## config.mk

```make
export PLATFORM = ihp-sg13g2
export DESIGN_NAME = literal_accumulator
export DESIGN_NICKNAME = d
export VERILOG_FILES = /design/src/rtl/literal_accumulator.sv
export SDC_FILE = /design/constraint.sdc
export NUM_CORES = 1
export LEC_CHECK = 0
export BUFFER_PORTS_ARGS = -buffer_cell sg13g2_buf_2
export CAP_MARGIN = 30
export CORE_UTILIZATION = 50
export CTS_BUF_LIST = sg13g2_buf_16
export DETAILED_ROUTE_END_ITERATION = 10
export GPL_TIMING_DRIVEN = 0
export PLACE_DENSITY = 0.8
export SLEW_MARGIN = 20
export SYNTH_ARGS = -nofsm -noshare
export SYNTH_HDL_FRONTEND = slang
export SYNTH_SLANG_ARGS = --single-unit
```

## constraint.sdc

```tcl
create_clock -name clk -period 1.65 [get_ports clk]
set_input_delay 0.0825 -clock clk [delete_from_list [all_inputs] [get_ports clk]]
set_output_delay 0.0825 -clock clk [all_outputs]
set_load 0.02 [all_outputs]
```

## src/rtl/literal_accumulator.sv

```systemverilog
// Accumulates 5-bit literal groups (continuation + nibble), several per beat, into a
// VALUE_W-bit value; reports groups consumed per beat and holds the result for handoff.
module literal_accumulator #(
   parameter int VALUE_W          = 64,
   parameter int GROUPS_PER_CYCLE = 4,
   parameter int COUNT_W          = 8,
   localparam int TAKE_W          = $clog2(GROUPS_PER_CYCLE + 1)
) (
   input  logic                          clk,
   input  logic                          resetB,
   input  logic                          flush,
   input  logic                          in_valid,
   output logic                          in_ready,
   input  logic [5*GROUPS_PER_CYCLE-1:0] in_bits,
   output logic [TAKE_W-1:0]             in_take,
   output logic                          out_valid,
   input  logic                          out_ready,
   output logic [VALUE_W-1:0]            value,
   output logic [COUNT_W-1:0]            bits_total,
   output logic                          overflow
);

   localparam int NIBBLES = VALUE_W / 4;
   // Nibble counter is wide enough that one more beat past NIBBLES is always representable.
   localparam int NC_W    = $clog2(NIBBLES + GROUPS_PER_CYCLE + 1) + 1;
   localparam int SUM_W   = COUNT_W + 8;

   typedef enum logic {ST_ACCUM, ST_HOLD} state_t;

   state_t               state_q, state_d;
   logic [VALUE_W-1:0]   value_q, value_d;
   logic [COUNT_W-1:0]   bits_q, bits_d;
   logic                 ovf_q, ovf_d;
   logic [NC_W-1:0]      ncnt_q, ncnt_d;

   logic [GROUPS_PER_CYCLE-1:0] cont;
   logic [3:0]                  nib [GROUPS_PER_CYCLE];

   generate
      for (genvar gi = 0; gi < GROUPS_PER_CYCLE; gi++) begin : g_split
         assign cont[gi] = in_bits[5*(GROUPS_PER_CYCLE-gi)-1];
         assign nib[gi]  = in_bits[5*(GROUPS_PER_CYCLE-gi)-2 -: 4];
      end
   endgenerate

   logic              term_found;
   logic [TAKE_W-1:0] take_raw;
   logic [VALUE_W-1:0] shifted;
   logic [SUM_W-1:0]  bits_sum;
   logic [COUNT_W-1:0] bits_sat;
   logic [NC_W:0]     ncnt_sum;
   logic [NC_W-1:0]   ncnt_sat;

   // Lowest-index group with a clear continuation bit terminates the literal.
   always_comb begin
      term_found = 1'b0;
      take_raw   = TAKE_W'(GROUPS_PER_CYCLE);
      for (int g = GROUPS_PER_CYCLE - 1; g >= 0; g--) begin
         if (!cont[g]) begin
            term_found = 1'b1;
            take_raw   = TAKE_W'(g + 1);
         end
      end
   end

   always_comb begin
      shifted = value_q;
      for (int g = 0; g < GROUPS_PER_CYCLE; g++) begin
         if (g < int'(take_raw)) begin
            shifted = (shifted << 4) | VALUE_W'(nib[g]);
         end
      end

      bits_sum = SUM_W'(bits_q) + SUM_W'(take_raw) * SUM_W'(5);
      if (bits_sum > SUM_W'({COUNT_W{1'b1}})) begin
         bits_sat = '1;
      end else begin
         bits_sat = bits_sum[COUNT_W-1:0];
      end

      ncnt_sum = (NC_W+1)'(ncnt_q) + (NC_W+1)'(take_raw);
      if (ncnt_sum > (NC_W+1)'({NC_W{1'b1}})) begin
         ncnt_sat = '1;
      end else begin
         ncnt_sat = ncnt_sum[NC_W-1:0];
      end
   end

   always_comb begin
      state_d = state_q;
      value_d = value_q;
      bits_d  = bits_q;
      ovf_d   = ovf_q;
      ncnt_d  = ncnt_q;
      in_take = '0;

      if (flush) begin
         state_d = ST_ACCUM;
         value_d = '0;
         bits_d  = '0;
         ovf_d   = 1'b0;
         ncnt_d  = '0;
      end else begin
         case (state_q)
            ST_ACCUM: begin
               if (in_valid) begin
                  in_take = take_raw;
                  value_d = shifted;
                  bits_d  = bits_sat;
                  ncnt_d  = ncnt_sat;
                  ovf_d   = ovf_q | (ncnt_sat > NC_W'(NIBBLES));
                  if (term_found) begin
                     state_d = ST_HOLD;
                  end
               end
            end
            ST_HOLD: begin
               if (out_ready) begin
                  state_d = ST_ACCUM;
                  value_d = '0;
                  bits_d  = '0;
                  ovf_d   = 1'b0;
                  ncnt_d  = '0;
               end
            end
            default: state_d = ST_ACCUM;
         endcase
      end
   end

   always_ff @(posedge clk or negedge resetB) begin
      if (!resetB) begin
         state_q <= ST_ACCUM;
         value_q <= '0;
         bits_q  <= '0;
         ovf_q   <= 1'b0;
         ncnt_q  <= '0;
      end else begin
         state_q <= state_d;
         value_q <= value_d;
         bits_q  <= bits_d;
         ovf_q   <= ovf_d;
         ncnt_q  <= ncnt_d;
      end
   end

   assign in_ready   = (state_q == ST_ACCUM);
   assign out_valid  = (state_q == ST_HOLD);
   assign value      = value_q;
   assign bits_total = bits_q;
   assign overflow   = ovf_q;

endmodule
```

== After elaboration in Yosys (flattened, before gate mapping) ==
Index checks and enable logic that the tools add are counted.
Word-level totals
  bits in registers: 80
  input port bits: 25
  output and inout bits: 78
  logic and storage cells: 64
Operators by class
  $add $sub $neg: 2
  $mul: 1
  $lt $le $gt $ge: 7
  eq/ne operators: 3
  muxes and demuxes: 37
  bitwise logic cells: 6
  reduce and logical (&&, ||, !) cells: 2
Operator list (number)
  64-bit two-way mux: 7
  64-bit by 4-bit bitwise OR with 64-bit output: 4
  64-bit case mux with 2 select lines: 1
  8-bit two-way mux: 4
  6-bit two-way mux: 4
  3-bit two-way mux: 6
  8-bit case mux with 2 select lines: 1
  6-bit case mux with 2 select lines: 1
  1-bit two-way mux: 11
  8-bit by 6-bit adder with 9-bit output: 1
  9-bit by 8-bit greater-than comparator with 1-bit output (second input constant): 1
  6-bit by 3-bit adder with 7-bit output: 1
  7-bit by 6-bit greater-than comparator with 1-bit output (second input constant): 1
  6-bit by 5-bit greater-than comparator with 1-bit output (second input constant): 1
  1-bit by 3-bit less-than comparator with 1-bit output (first input constant): 2
  2-bit by 3-bit less-than comparator with 1-bit output (first input constant): 2
  3-bit by 3-bit multiplier with 6-bit output (second input constant): 1
  3-bit inequality test (second input constant): 2
  6-bit by 2-bit inequality test with 1-bit output (second input constant): 1
  1-bit case mux with 2 select lines: 2
  3-bit AND reduction: 1
  2-bit AND reduction: 1
  1-bit inverter: 1
  1-bit bitwise OR: 1

== Depth between registers and ports, before layout ==
Gate-level depths: netlist (run 1).
  word-level depth: 14
  mapped depth: 10
  depth with buffers taken out: 6

== Worst setup path after synthesis (run 1) ==
Ideal clock, no wire load.
  path kind: register -> register
  start: register bits_q[4], in the netlist bits_total[4]
  end: register bits_q[3], in the netlist bits_total[3]
  setup time: 128 ps
  data arrival time: 1151 ps
  required time: 1522 ps
  setup slack: 371 ps
  stages on the path, launching flop included: 9
  path buffers: 2
  clock period less this slack: 1279 ps
  cells stage by stage: dfrbpq_1 > buf_1 > nor2b_1 > a22oi_1 > a221oi_1 > or3_1 > buf_8 > nand4_1 > nand4_1
On the way
  word-level cells in the longest chain between the ends: 6
Ends and longest elaborated chain
  start, declared: line 32  | logic [COUNT_W-1:0] bits_q, bits_d;
  start signal, assigned: line 141  | bits_q <= bits_d;
  8-bit by 6-bit adder with 9-bit output: line 74  | bits_sum = SUM_W'(bits_q) + SUM_W'(take_raw) * SUM_W'(5);
  9-bit by 8-bit greater-than comparator with 1-bit output: line 75  | if (bits_sum > SUM_W'({COUNT_W{1'b1}})) begin
  8-bit two-way mux: line 75
  8-bit two-way mux: line 106  | if (in_valid) begin
  8-bit case mux with 2 select lines: line 104  | case (state_q)
  8-bit two-way mux: line 97  | if (flush) begin
Every way passes these cells. The select of a mux whose other input is x is not followed.
A chain may end at the register's enable or synchronous reset.

== Final worst setup path (run 1) ==
  start: input port flush
  end: register ncnt_q[4]
On the way
  word-level cells in the longest chain between the ends: 2
  elaborated cells between the ends (all ways): 4
  those cells by class: eq/ne (2); mux (1); reduce/logical (1)
Ends and longest elaborated chain
  start, declared: line 11  | input logic flush,
  3-bit inequality test (no line)
  2-bit AND reduction (no line)
  end signal, assigned: line 143  | ncnt_q <= ncnt_d;
  end, declared: line 34  | logic [NC_W-1:0] ncnt_q, ncnt_d;
Parallel ways exist; a longest one is shown, timed or not.

==> results of run 1 <==
==> cells in the mapped netlist <==
| cell | count | area share |
|---|---|---|
| nand3_1 | 11 | 0.0098 |
| a221oi_1 | 7 | 0.010 |
| or4_1 | 1 | 0.0014 |
| nor2_1 | 72 | 0.052 |
| a22oi_1 | 67 | 0.072 |
| buf_2 | 8 | 0.0072 |
| nor4_1 | 1 | 0.0011 |
| buf_16 | 1 | 0.0045 |
| and3_1 | 1 | 0.0013 |
| and2_1 | 63 | 0.056 |
| nand2b_1 | 6 | 0.0054 |
| nand4_1 | 7 | 0.0075 |
| a21oi_1 | 131 | 0.12 |
| mux2_1 | 65 | 0.12 |
| and4_1 | 1 | 0.0014 |
| nor2b_1 | 3 | 0.0027 |
| nor2b_2 | 1 | 0.0013 |
| inv_1 | 74 | 0.040 |
| o21ai_1 | 29 | 0.026 |
| nor3_1 | 3 | 0.0027 |
| buf_8 | 2 | 0.0047 |
| buf_1 | 51 | 0.037 |
| nand2_1 | 27 | 0.019 |
| xor2_1 | 1 | 0.0014 |
| or3_1 | 2 | 0.0025 |
| xnor2_1 | 2 | 0.0029 |
| or2_1 | 1 | 0.00090 |
| dfrbpq_1 | 80 | 0.39 |
| a21o_1 | 7 | 0.0088 |
| nand2_2 | 1 | 0.0011 |
==> cells by family after synthesis <==
kind of cell    after synthesis  synth area share
xor+xnor                      3           0.00430
compound gates              241             0.234
flops                        80             0.387
buf+inv                     136            0.0926
mux                          65             0.116
simple gates                201             0.166
==> layout by cell type, fill, tap and decap left out, drive strengths merged <==
| cell | netlist | routed |
|---|---|---|
| nand2 | 28 | 28 |
| nand2b | 6 | 6 |
| o21ai | 29 | 29 |
| a21o | 7 | 7 |
| or3 | 2 | 2 |
| nor3 | 3 | 3 |
| dfrbpq | 80 | 80 |
| or4 | 1 | 1 |
| nor4 | 1 | 1 |
| and4 | 1 | 1 |
| nand3 | 11 | 11 |
| inv | 74 | 74 |
| nand4 | 7 | 7 |
| a22oi | 67 | 67 |
| and3 | 1 | 1 |
| mux2 | 65 | 65 |
| nor2 | 72 | 72 |
| or2 | 1 | 1 |
| and2 | 63 | 63 |
| a221oi | 7 | 7 |
| a21oi | 131 | 131 |
| buf | 62 | 251 |
| nor2b | 4 | 4 |
| dlygate4sd3 | 0 | 1 |
| xor2 | 1 | 1 |
| xnor2 | 2 | 2 |
==> what timing repair did <==
action                     CTS  global route
hold endpoints to repair     1             0
setup endpoints to repair   20            24
hold buffers                 1             0
gates resized for setup      4             6
gates cloned                 0             0
setup buffers                0             1
==> final timing paths <==
check | from | end | slack [ns] | depth (start not counted)
max reg2reg | out_valid | ncnt_q[4] | 0.16 | 9
max in group asynchronous | resetB | value[63] | 0.84 | 4
min reg2reg | overflow | overflow | 0.29 | 2
min in group asynchronous | resetB | value[39] | 0.29 | 2
min | in_valid | ncnt_q[5] | 0.07 | 3
max | flush | ncnt_q[4] | 0.07 | 11
==> critical path, stage by stage <==
cell and delay [ns]:
dlygate4sd3_1 0.36, buf_2 0.10, a21o_1 0.11, buf_1 0.12, nor2_1 0.07, buf_1 0.11
buf_2 0.19, buf_1 0.13, buf_2 0.16, nor2_1 0.06, a221oi_1 0.14
==> report_power, final <==
group / internal [W] / switching [W] / total (W)
registers: 0.00278 / 0.000105 / 0.00289
clock network: 0.00148 / 0.000641 / 0.00213
logic: 0.000356 / 0.000505 / 0.000861
total: 0.00462 / 0.00125 / 0.00588
==> state kept, by name (all words and copies together) (netlist names) <==
signal      cells
bits_total      8
out_valid       1
value          64
ncnt_q          6
overflow        1
==> stage by stage <==
stage | hold WS (ns) | instance area [µm²] | utilization | instances | TNS [ns]
detailed placement | 0.240 | 11600 | 0.582 | 897 | -5.95
global placement | 0.236 | 11000 | 0.556 | 826 | 0
CTS | 0.0507 | 12400 | 0.622 | 915 | 0
global route | 0.0547 | 12400 | 0.623 | 916 | 0
floorplan | 0.135 | 10100 | - | 726 | 0
finish | 0.0746 | 12400 | 0.623 | 916 | 0
==> final cells by class <==
cell class,count,area (µm²)
fillers,1088,7490
multi-input cells,510,5280
flip-flops and latches,80,3920
repair buffers,173,1480
clock buffers,17,771
plain buffers,62,535
inverters,74,403
==> layer usage <==
metal   vias up  global-route usage  part of all wire
Metal5        -                   0            0.0038
Metal2     2735               0.271              0.48
Metal4       10             0.00201             0.058
Metal1     2959                   -                 -
Metal3      293               0.178              0.45
==> results by group, run 1 <==
GRT
  • Vias in the first global route: 5881
  • First-pass GRT wire length: 39.7 mm
  • Initial antenna violation count: 0
  • Total grt overflow: 0
  • Tot GR Track Use: 0.110
  • Largest net degree at the start of global routing: 17

Finish
  • Layout cell share with drive strength beyond 1: 0.153
  • Area delta synth->final: 22.2%
  • # diodes: 0
  • Final nets: 943

Route
  • Post-DR vias/cell: 6.55
  • Wire per inst: 27.9 µm
  • DR pass1 iterations: 5
  • Metal2 wire length: 12.4 mm
  • Metal3 WL post-DR: 11.6 mm
  • Final WL: 25.6 mm
  • Initial DRC count: 561
  • Drc violations: 0
  • WL Metal4: 1.48 mm
  • Number of nets still failing antenna checks after routing: 0
  • Via count: 5997

Setup path
  • Startpoint Class: primary input
  • Required @ worst endpoint: 1.72 ns
  • Crit Path Max Fanout: 8
  • Critical path class: primary input to flip-flop
  • Crit path DAT: 1.65 ns
  • Worst setup EP type: flip-flop

Timing
  • Slew margin rel.: 0.902
  • Max Clk Rate: 632 MHz
  • Final setup violation count: 0
  • Slew @ Worst Pin: 0.245 ns
  • Final period util: 0.959
  • Fin. Hold Viols: 0
  • Max-fanout violation count: 1
  • Worst-case clock skew: 0.00292 ns
  • Slew Limit Fails: 0
  • Setup ws final: 0.0680 ns
  • Unrepaired setup endpoints after global routing: false
  • Min cycle time layout: 1.58 ns

Synthesis
  • Synthesized net count: 751
  • Mapped Area: 0.0101 mm²
  • Sequential-to-total area share from yosys stat: 0.387
  • Avg Synthesized Cell Area: 14.0 µm²
  • Yosys reg bits: 80
  • Synth cell types: 30
  • Ys Warns: 1
  • Syn Inst Count: 726

CTS
  • Root Buffer: buf_16
  • Clk sinks: 80
  • Clk slew on worst S/H paths: 0.02 ns
  • Worst-skew pair later-pin latency: 0.21 ns
  • CTS tree: done
  • H-Tree Depth: 4
  • Clock tree buffer depth: 2
  • TritonCTS Buffers: 17

Floorplanning
  • Die width: 177 µm
  • Die height: 177 µm
  • Cell Rows: 37
  • Die ar.: 0.0315 mm²
  • Top-level I/O count: 103
  • Well Taps: 0
  • Core footprint: 0.0199 mm²
  • Starting Density: 0.510

Placed design
  • Pre-CTS setup slack: -0.289 ns
  • Port Buffers: 100
  • DP Wirelength: 19.8 mm
  • Gpl congestion: 0.556

Hold path
  • Worst hold path class: primary input to flip-flop

Power
  • Total power: 0.00588 W
  • Leak: 538 nW
  • Peak VDD IR: 10.8 mV
  • PwrDens: 475 mW/mm²

Job
  • Max-Cap Viols: 0

Status
  • Outcome: finished with violations
  • Failing checks: max-fanout violations
No activity file was read; power rests on OpenSTA's default activity.
==> run 2, diff against run 1 <==
Settings changed: BUFFER_PORTS_ARGS -buffer_cell sg13g2_buf_2 to default, DONT_BUFFER_PORTS from default to 1, PLACE_DENSITY 0.8 to 0.74.
Clock period 1.65 ns to 1.5 ns, I/O delays scaled along.
==> run 2 against run 1 <==
  * The run ends with negative hold slack, max-fanout violations, negative setup slack unresolved
  * Via count is 5.6% lower
  * Clock-buffer cell count stayed put
  * Clock skew is 0.0035 ns higher
  * Design area is 6.9% lower
  * First-iteration DRC count is 39% lower
  * Sequential share of layout area is 2.4 points higher
  * Clock power is 8% higher
  * Combinational power is 13% lower
  * Total power is 7.9% higher
  * Highest routed layer unchanged
==> results by group, run 2 (synthesis gave the netlist of run 1 again) <==
Timing
  • Unrepaired setup endpoints after global routing: true
  • Final period util: 1.01
  • Final setup violation count: 1
  • Max-fanout violation count: 1
  • Slew @ Worst Pin: 0.262 ns
  • Slew margin rel.: 0.896
  • Fin Hold WS: -0.0260 ns
  • Worst-case clock skew: 0.00643 ns
  • Post-Route Setup TNS: -0.0159 ns
  • Fin. Hold Viols: 17
  • Max Clk Rate: 660 MHz
  • Min cycle time layout: 1.52 ns
  • Setup ws final: -0.0159 ns
  • Slew Limit Fails: 0

Placed design
  • Pre-CTS setup slack: -0.454 ns
  • Placed Area: 0.0106 mm²
  • Port Buffers: 0
  • DP Wirelength: 19.0 mm
  • Gpl congestion: 0.575

Power
  • PwrDens: 550 mW/mm²
  • Peak VDD IR: 7.32 mV
  • Leak: 587 nW

Route
  • Post-DR vias/cell: 6.99
  • DR pass1 iterations: 4
  • Via count: 5659
  • Final WL: 24.8 mm
  • Wire per inst: 30.6 µm
  • Number of nets still failing antenna checks after routing: 0
  • Initial DRC count: 342
  • Drc violations: 0

Floorplanning
  • Cell Rows: 37
  • Top-level I/O count: 103
  • Die ar.: 0.0315 mm²
  • Core footprint: 0.0199 mm²
  • Well Taps: 0
  • Die width: 177 µm
  • Die height: 177 µm
  • Starting Density: 0.510

Hold path
  • Worst hold path class: primary input to async pin

Status
  • Outcome: finished with violations
  • Failing checks: negative hold slack, max-fanout violations, negative setup slack

Setup path
  • Required @ worst endpoint: 1.59 ns
  • Slowest cell on crit path: or4_1
  • Cell breakdown of the critical path: nor2_2 > or4_1 > a221oi_1 > or3_1 > buf_8 > nand4_1 > buf_4 > nand3_1
  • Crit Path Max Fanout: 7
  • Worst setup EP type: flip-flop
  • Critical path class: flip-flop to flip-flop
  • Worst path max stage delay: 0.27 ns
  • Cell family with most CP delay: simple AND/OR/NAND/NOR gates
  • Crit path DAT: 1.60 ns
  • WP buf/inv: 2
  • Startpoint Class: flip-flop

CTS
  • Root Buffer: buf_16
  • H-Tree Depth: 4
  • TritonCTS Buffers: 17
  • Worst-skew pair later-pin latency: 0.21 ns
  • Clock tree buffer depth: 2
  • CTS tree: done
  • Clk slew on worst S/H paths: 0.02 ns
  • Clk sinks: 80

Finish
  • Final nets: 837
  • Max reg flops: 64
  • Area delta synth->final: 13.8%
  • Most frequent cells in the layout: a21oi_1, buf_1, inv_1, dfrbpq_1, nor2_1
  • # diodes: 0
  • Final instance area: 0.0115 mm²
  • Layout cell share with drive strength beyond 1: 0.0778
  • Most common cell after layout, fill and taps aside: a21oi_1

GRT
  • Initial antenna violation count: 0
  • GRT Max-Usage Layer: Metal2
  • Metal2 GRT Util: 0.259
  • Largest net degree at the start of global routing: 81
  • Total grt overflow: 0
  • GR Layer Usage Metal4: 0.00862
  • Vias in the first global route: 5618
  • Tot GR Track Use: 0.107
  • First-pass GRT wire length: 38.7 mm
  • Global routing usage on Metal3: 0.171

Job
  • Max-Cap Viols: 0
## run 2: layer usage
layer   routed length, µm  vias up
Metal1                  -     2741
Metal2              11800     2617
Metal3              11300      299
Metal4               1640        2
Metal5                 35        -
## run 2: cell type report
type / count / area, µm²
plain buffers: 61 / 532
clock buffers: 17 / 771
fillers: 1090 / 8340
inverters: 74 / 403
multi-input cells: 510 / 5300
flip-flops and latches: 80 / 3930
repair buffers: 68 / 601
## run 2: worst reg2reg max path, delay by kind of cell, from the launching register on
kind                   cells  stage delay (ns)
AND/OR/NAND/NOR            5             0.71
flip-flops                 1             0.26
buffers and inverters      2             0.22
AO/OA/AOI/OAI              1             0.20
## run 2: report_power, final
| part | internal, W | total [W] | switching, W |
|---|---|---|---|
| clock network | 0.00163 | 0.00231 | 0.000680 |
| logic | 0.000333 | 0.000752 | 0.000419 |
| registers | 0.00307 | 0.00328 | 0.000208 |
| total | 0.00504 | 0.00634 | 0.00131 |
## run 2: path summary, 6_finish.rpt
| kind | startpoint | to | slack, ns | depth (start not counted) |
|---|---|---|---|---|
| setup / recovery | bits_total[0] | bits_total[4] | -0.02 | 8 |
| hold / removal | resetB | value[0] | -0.03 | 0 |
| setup reg to reg | bits_total[0] | bits_total[4] | -0.02 | 8 |
| hold reg to reg | ncnt_q[4] | ncnt_q[4] | 0.32 | 2 |
| max in group asynchronous | resetB | value[1] | 1.14 | 1 |
| min in group clk | out_ready | bits_total[7] | 0.06 | 3 |
## run 2: timing repair
action	in CTS	in global routing
gates resized for setup	19	18
setup buffers	2	4
hold buffers	4	0
setup endpoints to repair	61	62
hold endpoints to repair	4	0
pin swaps	0	7
## run 2: per-stage QoR
stage          power [W]  std cells  hold slack [ns]  utilization
2_1_floorplan    0.00375        726            0.128            -
3_3_place_gp     0.00392        726            0.130        0.510
3_5_place_dp     0.00399        784            0.136        0.531
4_1_cts          0.00634        807          0.00823        0.577
5_1_grt          0.00654        810          0.00813        0.580
6_report         0.00634        810          -0.0260        0.580
